Note: the PDK is modified. The flow below ran on ASAP7 with modified .lib files, in which the cells' delays, pin capacitances and power were randomly rescaled. The results are therefore not those of the original ASAP7. The other PDK files (.lef, .gds, wire RC) are unchanged.

--- src/rtl/freeze_writer.sv ---
// ---------------------------------------------------------------------------
// freeze_writer
//   Initiator side of the NCO freeze/sample interface. Takes a control word
//   from a ready/valid requester and presents it on `word`. It then fires a
//   one-cycle sample strobe `s` and holds the word for SETTLE cycles so the
//   update can propagate through the freeze stages. Finally it pulses `done`
//   and keeps a shadow copy of the committed word.
//
// Ports
//   clk        in   system clock, rising edge
//   reset_n    in   asynchronous active-low reset
//   req_valid  in   requester has a new word (held until accepted)
//   req_data   in   requested word [WIDTH-1:0]
//   req_ready  out  block can accept a request (decoded: state == IDLE)
//   s          out  registered sample strobe to the freeze register
//   word       out  registered data bus to the freeze register input
//   busy       out  update in progress (decoded: state != IDLE)
//   done       out  registered one-cycle pulse: update committed
//   shadow     out  registered copy of the last committed word
// ---------------------------------------------------------------------------
module freeze_writer #(
  parameter int unsigned WIDTH     = 12,
  parameter int unsigned SETTLE    = 2,
  parameter int unsigned SKIP_SAME = 1
) (
  input  logic             clk,
  input  logic             reset_n,
  input  logic             req_valid,
  input  logic [WIDTH-1:0] req_data,
  output logic             req_ready,
  output logic             s,
  output logic [WIDTH-1:0] word,
  output logic             busy,
  output logic             done,
  output logic [WIDTH-1:0] shadow
);

  // Settle counter holds values 0..SETTLE; keep at least one bit.
  localparam int unsigned CNT_W = (SETTLE > 0) ? $clog2(SETTLE + 1) : 1;

  localparam logic [1:0] ST_IDLE   = 2'd0;
  localparam logic [1:0] ST_STROBE = 2'd1;
  localparam logic [1:0] ST_SETTLE = 2'd2;
  localparam logic [1:0] ST_DONE   = 2'd3;

  logic [1:0]       r_state;
  logic [1:0]       w_state_nxt;
  logic [CNT_W-1:0] r_cnt;
  logic [CNT_W-1:0] w_cnt_nxt;
  logic             r_s;
  logic             r_done;
  logic [WIDTH-1:0] r_word;
  logic [WIDTH-1:0] r_shadow;
  logic             w_accept;
  logic             w_same;

  // Handshake decode and redundant-request detection.
  always_comb begin
    w_accept = (r_state == ST_IDLE) && req_valid;
    w_same   = (SKIP_SAME != 0) && (req_data == r_shadow);
  end

  // Next-state and settle-counter logic.
  always_comb begin
    w_state_nxt = r_state;
    w_cnt_nxt   = r_cnt;
    case (r_state)
      ST_IDLE: begin
        if (req_valid) begin
          // A word equal to the committed one needs no strobe.
          w_state_nxt = w_same ? ST_DONE : ST_STROBE;
        end
      end
      ST_STROBE: begin
        if (SETTLE == 0) begin
          w_state_nxt = ST_DONE;
        end else begin
          w_state_nxt = ST_SETTLE;
          w_cnt_nxt   = CNT_W'(SETTLE);
        end
      end
      ST_SETTLE: begin
        // Counter runs SETTLE..1; leaving on 1 spends exactly SETTLE cycles.
        w_cnt_nxt = r_cnt - CNT_W'(1);
        if (r_cnt <= CNT_W'(1)) begin
          w_state_nxt = ST_DONE;
        end
      end
      ST_DONE: begin
        w_state_nxt = ST_IDLE;
      end
      default: begin
        w_state_nxt = ST_IDLE;
        w_cnt_nxt   = '0;
      end
    endcase
  end

  // State, counter and registered outputs.
  always_ff @(posedge clk or negedge reset_n) begin
    if (!reset_n) begin
      r_state  <= ST_IDLE;
      r_cnt    <= '0;
      r_s      <= 1'b0;
      r_done   <= 1'b0;
      r_word   <= '0;
      r_shadow <= '0;
    end else begin
      r_state <= w_state_nxt;
      r_cnt   <= w_cnt_nxt;
      // Strobe and done are registered from the next state so that each
      // is high for exactly the cycle spent in its state.
      r_s     <= (w_state_nxt == ST_STROBE);
      r_done  <= (w_state_nxt == ST_DONE);
      if (w_accept) begin
        r_word <= req_data;
      end
      // Commit on DONE entry; a skipped request already matches the shadow.
      if ((w_state_nxt == ST_DONE) && (r_state != ST_IDLE)) begin
        r_shadow <= r_word;
      end
    end
  end

  assign req_ready = (r_state == ST_IDLE);
  assign busy      = (r_state != ST_IDLE);
  assign s         = r_s;
  assign done      = r_done;
  assign word      = r_word;
  assign shadow    = r_shadow;

endmodule

--- config.mk ---
export PLATFORM = asap7
export DESIGN_NAME = freeze_writer
export DESIGN_NICKNAME = d
export VERILOG_FILES = /design/src/rtl/freeze_writer.sv
export SDC_FILE = /design/constraint.sdc
export NUM_CORES = 1
export LEC_CHECK = 0
export ABC_AREA = 1
export BC_NLDM_LIB_FILES = /design/modified/asap7sc7p5t_AO_RVT_FF_nldm_211120.lib /design/modified/asap7sc7p5t_INVBUF_RVT_FF_nldm_220122.lib /design/modified/asap7sc7p5t_OA_RVT_FF_nldm_211120.lib /design/modified/asap7sc7p5t_SIMPLE_RVT_FF_nldm_211120.lib /design/modified/asap7sc7p5t_SEQ_RVT_FF_nldm_220123.lib
export BUFFER_PORTS_ARGS = -buffer_cell BUFx2_ASAP7_75t_R
export CORE_ASPECT_RATIO = 0.9
export CORE_UTILIZATION = 49
export CORNER = BC
export DETAILED_ROUTE_END_ITERATION = 7
export PLACE_DENSITY = 0.77
export SLEW_MARGIN = 0
export SYNTH_ARGS = -nofsm -noshare
export SYNTH_HDL_FRONTEND = slang
export SYNTH_SLANG_ARGS = --single-unit
export TNS_END_PERCENT = 1
--- constraint.sdc ---
# times in ps, capacitances in fF
create_clock -name clk -period 110 [get_ports clk]
set_clock_uncertainty 15 [all_clocks]
set_input_delay 0 -clock clk [delete_from_list [all_inputs] [get_ports clk]]
set_output_delay 0 -clock clk [all_outputs]
set_load 1 [all_outputs]
--- asap7_excerpts/config.mk ---
# Some lines of asap7/config.mk
# The design's config.mk overrides what is set with ?=.
export DONT_USE_CELLS          = *x1p*_ASAP7* *xp*_ASAP7*
export DONT_USE_CELLS          += SDF* ICG*
export IO_PLACER_H             ?= M4
export IO_PLACER_V             ?= M5
export PLACE_DENSITY ?= 0.60
export MIN_ROUTING_LAYER       ?= M2
export MIN_CLK_ROUTING_LAYER   ?= M4
export MAX_ROUTING_LAYER       ?= M7
--- asap7_excerpts/tech.lef ---
# Some lines of asap7/lef/asap7_tech_1x_201209.lef
LAYER M2
  TYPE ROUTING ;
  DIRECTION HORIZONTAL ;
  WIDTH 0.018 ;
  PITCH 0.045 0.036 ;
END M2
LAYER M3
  TYPE ROUTING ;
  DIRECTION VERTICAL ;
  PITCH 0.036 ;
  WIDTH 0.018 ;
END M3
LAYER M4
  TYPE ROUTING ;
  DIRECTION HORIZONTAL ;
  PITCH 0.048 ;
  WIDTH 0.024 ;
END M4
LAYER M5
  TYPE ROUTING ;
  DIRECTION VERTICAL ;
  PITCH 0.048 ;
  WIDTH 0.024 ;
END M5
LAYER M6
  TYPE ROUTING ;
  DIRECTION HORIZONTAL ;
  PITCH 0.064 ;
  WIDTH 0.032 ;
END M6
LAYER M7
  TYPE ROUTING ;
  DIRECTION VERTICAL ;
  PITCH 0.064 ;
  WIDTH 0.032 ;
  TYPE ROUTING ;
  DIRECTION VERTICAL ;
END M7
# Some lines of asap7/lef/asap7sc7p5t_28_R_1x_220121a.lef
SITE asap7sc7p5t
  CLASS CORE ;
  SIZE 0.054 BY 0.270 ;
END asap7sc7p5t
--- asap7_excerpts/setRC.tcl ---
# Some lines of asap7/setRC.tcl
# kohm/um and fF/um, for estimates until the routed wires are extracted.
set_layer_rc -layer M2 -resistance 4.62311E-02 -capacitance 1.84542E-01
set_layer_rc -layer M3 -resistance 3.63251E-02 -capacitance 1.53955E-01
set_layer_rc -layer M4 -resistance 2.03083E-02 -capacitance 1.89434E-01
set_layer_rc -layer M5 -resistance 1.93005E-02 -capacitance 1.71593E-01
set_layer_rc -layer M6 -resistance 1.18619E-02 -capacitance 1.76146E-01
set_layer_rc -layer M7 -resistance 1.25311E-02 -capacitance 1.47030E-01
set_wire_rc -signal -resistance 3.23151E-02 -capacitance 1.73323E-01
set_wire_rc -clock -resistance 5.13971E-02 -capacitance 1.44549E-01
--- asap7_excerpts/modified/cells.lib ---
/* modified .lib: these are not the original PDK's values */
/* Excerpt of the modified library that the flow read. It holds, for a selection of cell families,
   the type with the most total area after synthesis (run 1). It also covers part of the worst setup
   path after synthesis (run 1). Delay tables are given for some arcs of that path, cut to the rows
   and columns near its slews and loads. The other tables are samples, cut to their first index
   points. Units and nominal conditions, the same in each file, are given once. Other cells,
   attributes and tables are omitted. */
/* /design/modified/asap7sc7p5t_AO_RVT_FF_nldm_211120.lib (modified) */
library (asap7sc7p5t_AO_RVT_FF_nldm_211120) {
  delay_model : table_lookup;
  capacitive_load_unit (1,ff);
  leakage_power_unit : "1pW";
  time_unit : "1ps";
  voltage_unit : "1V";
  input_threshold_pct_fall : 50;
  input_threshold_pct_rise : 50;
  nom_voltage : 0.77;
  output_threshold_pct_fall : 50;
  output_threshold_pct_rise : 50;
  slew_lower_threshold_pct_fall : 10;
  slew_lower_threshold_pct_rise : 10;
  slew_upper_threshold_pct_fall : 90;
  slew_upper_threshold_pct_rise : 90;
  lu_table_template (delay_template_7x7_x1) {
    variable_1 : input_net_transition;
    variable_2 : total_output_net_capacitance;
  }
  cell (AO21x1_ASAP7_75t_R) {
    area : 0.08748;
    leakage_power () {
      value : 163.21;
    }
    pin (Y) {
      direction : output;
      function : "(A1 * A2) + (B)";
      timing () {
        related_pin : "A2";
        timing_sense : positive_unate;
        timing_type : combinational;
        cell_rise (delay_template_7x7_x1) {
          index_1 ("10, 20, 40");
          index_2 ("0.72, 1.44, 2.88");
          values ( \
            "12.5334, 14.5967, 18.3013", \
            "14.5084, 16.6222, 20.3529", \
            "16.9649, 19.0665, 22.8528" \
          );
        }
      }
    }
    pin (A1) {
      direction : input;
      capacitance : 0.620008;
    }
    pin (A2) {
      direction : input;
      capacitance : 0.634173;
    }
    pin (B) {
      direction : input;
      capacitance : 0.634463;
    }
  }
}
/* /design/modified/asap7sc7p5t_INVBUF_RVT_FF_nldm_220122.lib (modified) */
library (asap7sc7p5t_INVBUF_RVT_FF_nldm_211120) {
  lu_table_template (delay_template_7x7_x1) {
    variable_1 : input_net_transition;
    variable_2 : total_output_net_capacitance;
  }
  cell (BUFx3_ASAP7_75t_R) {
    area : 0.08748;
    pin (Y) {
      direction : output;
      function : "A";
      timing () {
        related_pin : "A";
        timing_sense : positive_unate;
        timing_type : combinational;
        cell_rise (delay_template_7x7_x1) {
          index_1 ("10, 20, 40");
          index_2 ("5.76, 11.52, 23.04");
          values ( \
            "15.5447, 20.2149, 29.2648", \
            "17.9471, 22.5795, 31.6324", \
            "21.1732, 25.8869, 34.8997" \
          );
        }
      }
    }
    pin (A) {
      direction : input;
      capacitance : 0.55481;
    }
  }
  cell (BUFx6f_ASAP7_75t_R) {
    area : 0.1458;
    leakage_power () {
      value : 375.739;
    }
    pin (Y) {
      direction : output;
      function : "A";
    }
    pin (A) {
      direction : input;
      capacitance : 1.06653;
    }
  }
  cell (INVx1_ASAP7_75t_R) {
    area : 0.04374;
    leakage_power () {
      value : 41.7487;
    }
    pin (Y) {
      direction : output;
      function : "!A";
      timing () {
        related_pin : "A";
        timing_sense : negative_unate;
        timing_type : combinational;
        cell_rise (delay_template_7x7_x1) {
          index_1 ("20, 40");
          index_2 ("0.72, 1.44, 2.88");
          values ( \
            "5.99357, 7.97267, 11.0913", \
            "7.99199, 10.6165, 14.7941" \
          );
        }
      }
    }
    pin (A) {
      direction : input;
      capacitance : 0.629019;
    }
  }
}
/* /design/modified/asap7sc7p5t_OA_RVT_FF_nldm_211120.lib (modified) */
library (asap7sc7p5t_OA_RVT_FF_nldm_211120) {
  lu_table_template (delay_template_7x7_x1) {
    variable_1 : input_net_transition;
    variable_2 : total_output_net_capacitance;
  }
  cell (OAI21x1_ASAP7_75t_R) {
    area : 0.11664;
    leakage_power () {
      value : 184.981;
    }
    pin (Y) {
      direction : output;
      function : "(!A1 * !A2) + (!B)";
      timing () {
        related_pin : "A1";
        timing_sense : negative_unate;
        timing_type : combinational;
        cell_rise (delay_template_7x7_x1) {
          index_1 ("5, 10, 20");
          index_2 ("0.72, 1.44");
          values ( \
            "5.33687, 6.67803", \
            "6.39066, 7.71078", \
            "8.14933, 9.78215" \
          );
        }
      }
    }
    pin (A1) {
      direction : input;
      capacitance : 0.966584;
    }
    pin (A2) {
      direction : input;
      capacitance : 0.841558;
    }
    pin (B) {
      direction : input;
      capacitance : 1.07553;
    }
  }
}
/* /design/modified/asap7sc7p5t_SIMPLE_RVT_FF_nldm_211120.lib (modified) */
library (asap7sc7p5t_SIMPLE_RVT_FF_nldm_250407) {
  lu_table_template (delay_template_7x7) {
    variable_1 : input_net_transition;
    variable_2 : total_output_net_capacitance;
  }
  power_lut_template (power_template_7x7) {
    variable_1 : input_transition_time;
    variable_2 : total_output_net_capacitance;
  }
  cell (AND2x2_ASAP7_75t_R) {
    area : 0.08748;
    cell_leakage_power : 106.926;
    leakage_power () {
      value : 106.926;
    }
    pin (Y) {
      direction : output;
      function : "(A * B)";
      timing () {
        related_pin : "A";
        timing_sense : positive_unate;
        timing_type : combinational;
        cell_rise (delay_template_7x7) {
          index_1 ("5, 10");
          index_2 ("1.44, 2.88, 5.76");
          values ( \
            "15.8326, 18.5436, 23.2201", \
            "16.8894, 19.5978, 24.2681" \
          );
        }
      }
    }
    pin (A) {
      direction : input;
      capacitance : 0.412835;
    }
    pin (B) {
      direction : input;
      capacitance : 0.421218;
    }
  }
  cell (NAND2x1_ASAP7_75t_R) {
    area : 0.08748;
    cell_leakage_power : 101.502;
    leakage_power () {
      value : 101.502;
    }
    pin (Y) {
      direction : output;
      function : "(!A) + (!B)";
      internal_power () {
        related_pin : "B";
        rise_power (power_template_7x7) {
          index_1 ("5, 10");
          index_2 ("0.72, 1.44");
          values ( \
            "0.246042, 0.269004", \
            "0.224405, 0.244327" \
          );
        }
      }
    }
    pin (A) {
      direction : input;
      capacitance : 1.04661;
    }
    pin (B) {
      direction : input;
      capacitance : 1.04813;
    }
  }
  cell (NAND2x2_ASAP7_75t_R) {
    area : 0.1458;
    pin (Y) {
      direction : output;
      function : "(!A) + (!B)";
      timing () {
        related_pin : "B";
        timing_sense : negative_unate;
        timing_type : combinational;
        cell_rise (delay_template_7x7) {
          index_1 ("5, 10, 20, 40");
          index_2 ("2.88, 5.76, 11.52");
          values ( \
            "4.98107, 7.33553, 11.899", \
            "5.92472, 8.29039, 12.8843", \
            "7.64923, 10.2766, 14.8857", \
            "10.0908, 13.5395, 18.9417" \
          );
        }
      }
    }
    pin (A) {
      direction : input;
      capacitance : 2.03612;
    }
    pin (B) {
      direction : input;
      capacitance : 2.15511;
    }
  }
  cell (NOR2x1_ASAP7_75t_R) {
    area : 0.08748;
    cell_leakage_power : 102.297;
    leakage_power () {
      value : 102.297;
    }
    pin (Y) {
      direction : output;
      function : "(!A * !B)";
      timing () {
        related_pin : "B";
        timing_sense : negative_unate;
        timing_type : combinational;
        cell_fall (delay_template_7x7) {
          index_1 ("5, 10");
          index_2 ("2.88, 5.76, 11.52");
          values ( \
            "7.07904, 11.404, 19.9595", \
            "8.05069, 12.4031, 20.9805" \
          );
        }
      }
      internal_power () {
        related_pin : "B";
        rise_power (power_template_7x7) {
          index_1 ("5, 10");
          index_2 ("0.72, 1.44, 2.88");
          values ( \
            "0.571121, 0.58432, 0.594935", \
            "0.556447, 0.567393, 0.581817" \
          );
        }
      }
    }
    pin (A) {
      direction : input;
      capacitance : 1.00228;
    }
    pin (B) {
      direction : input;
      capacitance : 1.01585;
    }
  }
  cell (TIEHIx1_ASAP7_75t_R) {
    area : 0.04374;
    cell_leakage_power : 1.51348;
    leakage_power () {
      value : 1.51348;
    }
    pin (H) {
      direction : output;
      function : "1";
    }
  }
  cell (XNOR2x2_ASAP7_75t_R) {
    area : 0.16038;
    cell_leakage_power : 358.127;
    leakage_power () {
      value : 358.127;
    }
    pin (Y) {
      direction : output;
      function : "(A * B) + (!A * !B)";
      timing () {
        related_pin : "A";
        timing_sense : non_unate;
        timing_type : combinational;
        cell_rise (delay_template_7x7) {
          index_1 ("5, 10");
          index_2 ("1.44, 2.88");
          values ( \
            "20.3206, 22.5426", \
            "21.4529, 23.6802" \
          );
        }
      }
    }
    pin (A) {
      direction : input;
      capacitance : 1.01731;
    }
    pin (B) {
      direction : input;
      capacitance : 0.95348;
    }
  }
}
/* /design/modified/asap7sc7p5t_SEQ_RVT_FF_nldm_220123.lib (modified) */
library (asap7sc7p5t_SEQ_RVT_FF_nldm_220123) {
  lu_table_template (delay_template_7x7) {
    variable_1 : input_net_transition;
    variable_2 : total_output_net_capacitance;
  }
  power_lut_template (passive_power_template_7x1) {
    variable_1 : input_transition_time;
  }
  cell (DFFASRHQNx1_ASAP7_75t_R) {
    area : 0.37908;
    leakage_power () {
      value : 247.872;
    }
    pin (QN) {
      direction : output;
      function : "IQN";
      timing () {
        related_pin : "CLK";
        timing_sense : non_unate;
        timing_type : rising_edge;
        cell_fall (delay_template_7x7) {
          index_1 ("5, 10, 20");
          index_2 ("1.44, 2.88, 5.76");
          values ( \
            "26.6909, 30.8594, 37.2173", \
            "27.7054, 31.8744, 38.2304", \
            "29.5508, 33.7254, 40.0818" \
          );
        }
      }
    }
    pin (CLK) {
      direction : input;
      capacitance : 0.49812;
      internal_power () {
        when : "(!D * !RESETN * !SETN * !QN)";
        rise_power (passive_power_template_7x1) {
          index_1 ("5, 10, 20");
          values ( \
            "0.44823, 0.441744, 0.435462" \
          );
        }
      }
    }
    pin (D) {
      direction : input;
      capacitance : 0.617195;
    }
    pin (RESETN) {
      direction : input;
      capacitance : 0.79488;
    }
    pin (SETN) {
      direction : input;
      capacitance : 1.15282;
    }
    ff (IQN,IQNN) {
      clear : "!SETN";
      clocked_on : "CLK";
      next_state : "!D";
      preset : "!RESETN";
    }
  }
}
(results with the modified .lib)
# == Use of the excerpt's cells after synthesis (run 1) ==
# synth_cell_usage
cell,count,area_um2
DFFASRHQNx1,30,11.372
NOR2x1,30,2.624
NAND2x1,26,2.274
AO21x1,25,2.187
INVx1,40,1.750
AND2x2,8,0.700
NAND2x2,3,0.437
OAI21x1,3,0.350
XNOR2x2,2,0.321
BUFx6f,2,0.292
BUFx3,2,0.175
TIEHIx1,1,0.044
other types (5),7,0.831
total,179,23.357

# == Slew, load and delay along the worst setup path after synthesis (run 1) ==
# Ideal clock, no wire load.
# synth_launch
path_type,reg2reg
launch_clk_at_ps,0.0
# synth_arcs
cell,arc,edges,input_slew_ps,fanout,output_load_fF,cell_delay_ps
DFFASRHQNx1,CLK -> QN,rise -> fall,0.0,4,4.04,32.4
INVx1,A -> Y,fall -> rise,21.4,1,1.02,7.0
NOR2x1,B -> Y,rise -> fall,8.3,2,3.20,8.2
NAND2x2,B -> Y,fall -> rise,14.9,7,6.31,9.7
BUFx3,A -> Y,rise -> rise,15.2,10,6.34,17.3
AO21x1,A2 -> Y,rise -> rise,14.0,1,0.62,13.0
# synth_capture
arrival_ps,87.6
required_ps,85.3
slack_ps,-2.2

(results with the modified .lib)
==> results of run 1 <==
==> placed cells by master (no fill, tap or decap), drive strengths merged <==
master / synthesis / routed
DFFASRHQN: 30 / 30
NOR2: 32 / 32
TIEHI: 1 / 30
AO21: 25 / 25
XNOR2: 2 / 2
AND2: 8 / 8
NAND2: 29 / 29
OAI22: 1 / 1
NAND3: 1 / 1
BUF: 4 / 93
INV: 42 / 42
OA211: 1 / 1
OAI21: 3 / 3
==> power groups by stage <==
stage / logic, W / clock network, W / registers [W]
floorplan: 0.000832 / 0 / 0.00102
global placement: 0.00116 / 0 / 0.00103
detailed placement: 0.00117 / 0 / 0.00103
CTS: 0.00121 / 0.000249 / 0.00101
global route: 0.00127 / 0.000262 / 0.00102
finish: 0.00121 / 0.000247 / 0.00101
==> repair_timing <==
item / in CTS / in global routing
endpoints found under the hold margin: 46 / 0
hold buffers: 37 / 0
setup endpoints to repair: 18 / 28
pin swaps: 4 / 10
gates resized for setup: 2 / 4
==> stage by stage <==
| step | setup slack [ps] | cell area [sq um] | TNS [ps] | power [W] | hold WS, ps |
|---|---|---|---|---|---|
| final | -2.50 | 32.8 | -20.9 | 0.00247 | 0.0864 |
| after floorplan | -0.666 | 24.7 | -11.5 | 0.00185 | -26.2 |
| after detailed placement | -2.51 | 29.4 | -17.3 | 0.00219 | 8.01 |
| after global routing | -6.67 | 32.8 | -85.8 | 0.00255 | 0.0809 |
| after CTS | -3.09 | 32.7 | -5.67 | 0.00248 | 0.113 |
| after global placement | 0.0173 | 29.4 | 0 | 0.00218 | 7.84 |
==> metal layers <==
metal | vias to the layer above | track usage [%] | part of all wire (%)
M7 | - | 0 | 0
M6 | 0 | 0 | 0
M5 | 0 | 2.68 | 4.1
M4 | 22 | 3.42 | 8.7
M3 | 92 | 14.5 | 48
M2 | 943 | 15.5 | 39
M1 | 727 | - | -
==> sequential cells by signal, indices dropped and copies added, names as in the netlist <==
name,cells
r_state,2
word,12
done,1
shadow,12
r_cnt,2
s,1
==> critical path: cells and delay by family, from the launching register on <==
| family | cells | cell delay [ps] |
|---|---|---|
| buffers and inverters | 3 | 23 |
| DFF | 1 | 35 |
| and+or+nand+nor | 1 | 9 |
==> worst max-delay path by stage <==
stage | slack (ps) | start | end | cells past startpoint
global placement | 0.02 | r_state[1] | done | 5
floorplan | -0.7 | r_state[1] | s | 8
detailed placement | -3 | r_state[1] | word[3] | 4
global route | -7 | r_state[1] | req_ready | 4
CTS | -3 | r_state[1] | req_ready | 4
finish | -2 | r_state[1] | req_ready | 4
==> layout make-up <==
class	instances	area, sq um	share of cell area (%)
sequential	30	11.4	34.7
multi-input combinational	102	9.61	29.3
timing repair buffer	86	6.68	20.4
inverter	42	1.92	5.87
tap	46	1.34	4.09
tie	30	1.31	4.00
clock buffer	7	0.569	1.73
==> logic make-up (layout without fill, tap and decap cells) <==
logic type                after synthesis  after routing  share of synthesized area [%]
other                                   1             30                          0.187
buffers and inverters                  46            135                           9.99
AOI/OAI and AO/OA                      30             30                           12.0
DFF                                    30             30                           48.7
xor gates and xnor gates                2              2                           1.37
and+or+nand+nor                        70             70                           27.8
==> flow_summary.yaml, run 1 <==
pwr:
  seqPwrFrac_pct: 41.0
  ir_drop_uv: 22600
  netSwitchingFraction_pct: 32.6
  pwr-share-clk_pct: 10.0
  netSwitchingPower_w: 0.000807
  comb_power_share_pct: 49.0
  power_density_nw_per_um2: 75400
  internal-power_w: 0.00167
  leakagePower_nw: 24.0
cts:
  cts_tree: "built"
  clockRootBuffer: "BUFx2"
  clk_latency_ps: 31
  cts_buffers: 5
  clk_path_buf_depth: 2
  h-tree-depth: 2
  clock-sinks: 30
  clkTransAtPathRegs_ps: 17
  postCtsSetupRepairBufs: 0
final_layout:
  nFillCells: 272
  fin_util_pct: 73.0
  finalNetCount: 312
  drive_gt1_share_pct: 37.7
  syn_to_final_growth_pct: 40.5
  n_antenna_cell: 0
  stdcell_count: 343
detailed_routing:
  viasPerCell: 5.20
  wl_m2_microns: 172
  vias: 1784
  drt_iter0_markers: 20
  avgRoutedWirePerCell_microns: 1.28
  antenna_left: 0
  drc_errors: 0
  wl_m4_microns: 38
  wl_microns: 439
  drtPass1Iterations: 3
  wl_m3_microns: 210
critical_path:
  path_cells: "NAND2x2, BUFx6f, INVx2, BUFx3"
  crit_arrival_ps: 98
  cp-end-kind: "primary output"
  r2r_slack_ps: -2
  slowest_delay_ps: 35
  critical_path_class: "reg2out"
  critical_path.max_fanout: 3
  worstPathRequired_ps: 95
  r2r_end: "done"
  ff2ff_path_depth: 5
  worst_setup_path_start_kind: "flip-flop"
  timing.rr.start: "r_state[1]"
  cp_slowest_cell: "DFFASRHQNx1"
worst_hold_path:
  hold_depth: 7
  hold_end: "r_state[1]"
  hp-class: "in2reg"
  hold_start: "req_data[1]"
synthesis:
  yosysMostFrequentCell: "INVx1"
  synth_top_area_share_pct: 48.7
  yosysSeqAreaShare_pct: 48.7
  synth_common_cells: "INVx1, DFFASRHQNx1, NOR2x1"
  ys_types: 17
  yosys-top-cells-area: "DFFASRHQNx1, NOR2x1, NAND2x1"
  synthArstFlopShare_pct: 100
  ys.flop_type: "DFFASRHQNx1"
  syn_inst: 179
  synth_seq_cells: 30
  syn_avg_cell_area_sq_um: 0.130
  synth_top_cell_by_area: "DFFASRHQNx1"
  syn_area_sq_um: 23.4
  synth-warning-count: 1
grt:
  grt_pass1_wl_microns: 730
  gr-usage-all-layers_pct: 7.37
  grt_max_degree: 31
  grt_pass1_vias: 1771
  grt-ovfl-total: 0
die:
  start_util_pct: 52.0
  row_count: 23
  die_w_microns: 9.28
  die_area_sq_um: 79.3
  ioPinCount: 43
  die_h_microns: 8.55
  core_sq_um: 44.9
placement:
  io_buffers: 42
  dpl.cell_count: 299
  routabilityCongestion: 0.511
  dp_hpwl_microns: 318
sta:
  fmax_mhz: 8890
  worst_pin_slew_ps: 89.4
  slew_headroom_pct: 72.1
  setup_viol: 17
  layout_setup_ws_ps: -2.50
  hold_violations: 0
  rsz0062_at_grt: "true"
  finalCriticalPeriod_ps: 112
  finalCritPeriodShare_pct: 102
  slew_violations: 0
run_status:
  status: "finished, violations left"
  violations: "setup timing"
job:
  drv_cap: 0
No activity file was read; power rests on OpenSTA's default activity.
==> inputs of run 2 (changes only) <==
--- a/config.mk
+++ b/config.mk
@@ -7,12 +7,13 @@
 export LEC_CHECK = 0
 export ABC_AREA = 1
 export BC_NLDM_LIB_FILES = /design/modified/asap7sc7p5t_AO_RVT_FF_nldm_211120.lib /design/modified/asap7sc7p5t_INVBUF_RVT_FF_nldm_220122.lib /design/modified/asap7sc7p5t_OA_RVT_FF_nldm_211120.lib /design/modified/asap7sc7p5t_SIMPLE_RVT_FF_nldm_211120.lib /design/modified/asap7sc7p5t_SEQ_RVT_FF_nldm_220123.lib
-export BUFFER_PORTS_ARGS = -buffer_cell BUFx2_ASAP7_75t_R
+export BUFFER_PORTS_ARGS = -buffer_cell BUFx4_ASAP7_75t_R
 export CORE_ASPECT_RATIO = 0.9
 export CORE_UTILIZATION = 49
 export CORNER = BC
 export DETAILED_ROUTE_END_ITERATION = 7
 export PLACE_DENSITY = 0.77
+export REMOVE_ABC_BUFFERS = 1
 export SLEW_MARGIN = 0
 export SYNTH_ARGS = -nofsm -noshare
 export SYNTH_HDL_FRONTEND = slang
(results with the modified .lib)
==> run 2 against run 1 <==
  * The run still ends with setup timing unresolved
  * Cell count is 1.2% lower
  * Combinational power rose by 12%
  * Global-route usage rose by 0.078 points
  * Flip-flop and latch count unchanged
  * Via count shrank 1.8%
  * Die area unchanged
  * Maximum frequency fell by 0.30%
  * Total power increased by 8.5%
  * Setup slack got worse by 0.34 ps
  * Sequential power hardly changed
==> flow_summary.yaml, run 2 (synthesized netlist as in run 1, its figures left out) <==
pwr:
  seqPwrFrac_pct: 37.8
  netSwitchingPower_w: 0.000819
  leakagePower_nw: 25.9
  ir_drop_uv: 25200
  power_density_nw_per_um2: 79200
  internal-power_w: 0.00186
  comb_power_share_pct: 50.4
  netSwitchingFraction_pct: 30.5
  pwr-share-clk_pct: 11.8
sta:
  finalCriticalPeriod_ps: 113
  rsz0062_at_grt: "true"
  layout_setup_ws_ps: -2.83
  worst_pin_slew_ps: 89.8
  slew_headroom_pct: 71.9
  slew_violations: 0
  holdWs_ps: 1.13
  finalCritPeriodShare_pct: 103
  fmax_mhz: 8860
  setup_viol: 10
  hold_violations: 0
critical_path:
  slowest_delay_ps: 36
  worstPathRequired_ps: 95
  worst_setup_path_start_kind: "flip-flop"
  path_cells: "NAND2x2, BUFx6f, INVx2, BUFx6f"
  critical_path_class: "reg2out"
  cp_slowest_cell: "DFFASRHQNx1"
  cpMostUsedCell: "BUFx6f"
  cp-end-kind: "primary output"
  critical_path.max_fanout: 3
  crit_arrival_ps: 98
die:
  die_h_microns: 8.55
  die_w_microns: 9.28
  row_count: 23
  core_sq_um: 44.9
  die_area_sq_um: 79.3
  ioPinCount: 43
  start_util_pct: 52.0
detailed_routing:
  vias: 1751
  antenna_left: 0
  wl_microns: 435
  avgRoutedWirePerCell_microns: 1.28
  viasPerCell: 5.17
  drt_iter0_markers: 15
  drc_errors: 0
  drtPass1Iterations: 4
cts:
  clk_path_buf_depth: 2
  cts_buffers: 5
  cts_tree: "built"
  clockRootBuffer: "BUFx2"
  clock-sinks: 30
  h-tree-depth: 2
  clkTransAtPathRegs_ps: 19
  clk_latency_ps: 31
placement:
  dpl.cell_count: 300
  io_buffers: 42
  routabilityCongestion: 0.518
  dp_hpwl_microns: 320
  dpl-instance-area_sq_um: 30.7
final_layout:
  finalNetCount: 307
  layout_commonest_cell: "BUFx4"
  final_cell_mix: "BUFx4, INVx1, BUFx2"
  drive_gt1_share_pct: 36.9
  fin_util_pct: 75.4
  n_antenna_cell: 0
  stdcell_count: 339
  syn_to_final_growth_pct: 45.1
  design_area_sq_um: 33.9
worst_hold_path:
  hp-class: "in2reg"
grt:
  grt-ovfl-total: 0
  gr-usage-all-layers_pct: 7.44
  grt_pass1_vias: 1805
  grt_pass1_wl_microns: 737
  grt_max_degree: 31
job:
  drv_cap: 0
run_status:
  violations: "setup timing"
  status: "finished, violations left"
-- run 2: cell count changes in the layout (fill, tap and decap cells not counted) --
cell,delta
BUFx2,-48
INVx4,+1
BUFx4f,+1
INVx5,-1
BUFx3,+2
BUFx4,+38
BUFx6f,+3
-- run 2: layout make-up --
cell class / instances / area, sq um
Multi-Input combinational cell: 102 / 9.61
Timing Repair Buffer: 81 / 7.55
Fill cell: 246 / 11.0
Tie cell: 30 / 1.31
Clock buffer: 8 / 0.802
Tap cell: 46 / 1.34
Inverter: 42 / 1.91
Sequential cell: 30 / 11.4
-- run 2: path summary, 6_finish.rpt --
path / from / end / slack (ps) / depth (start not counted)
hold / removal: req_data[11] / r_state[1] / 1 / 7
setup reg to reg: r_state[1] / done / -2 / 5
max in group asynchronous: reset_n / word[10] / 55 / 4
min in group asynchronous: reset_n / shadow[8] / 4 / 4
hold reg to reg: r_cnt[0] / r_cnt[1] / 18 / 3
setup / recovery: r_state[1] / req_ready / -3 / 4
-- run 2: metrics by stage --
step	power (W)	setup slack, ps	TNS (ps)
4_1_cts	0.00269	-3.77	-26.7
6_report	0.00268	-2.83	-12.0
3_5_place_dp	0.00233	-1.85	-14.4
3_3_place_gp	0.00231	-0.0853	-0.128
5_1_grt	0.00277	-6.36	-75.3
2_1_floorplan	0.00180	-4.91	-4.91
-- run 2: timing repair --
| item | CTS | global route |
|---|---|---|
| resized for setup | 7 | 0 |
| endpoints found under the hold margin | 46 | 0 |
| pin swaps | 9 | 3 |
| hold buffers | 30 | 0 |
| setup buffers | 0 | 1 |
| setup endpoints to repair | 23 | 28 |
-- run 2: power by group through the flow --
stage,clock (W),sequential [W],combinational (W)
4_1_cts,0.000320,0.00102,0.00135
2_1_floorplan,0,0.00102,0.000785
3_5_place_dp,0,0.00103,0.00130
6_report,0.000316,0.00102,0.00135
5_1_grt,0.000331,0.00103,0.00142
3_3_place_gp,0,0.00103,0.00129
-- run 2: worst max-delay path: cells and delay by family (launching register included) --
family / cells / cell delay (ps)
AND/OR/NAND/NOR: 1 / 8
buffers and inverters: 3 / 22
flip-flops: 1 / 36
-- run 2: metal layers --
metal	track usage, %	vias up	routed length [microns]
M7	0	-	0
M6	0	0	0
M5	2.85	0	19
M4	3.42	27	35
M3	15.2	85	211
M2	15.1	921	170
M1	-	718	-
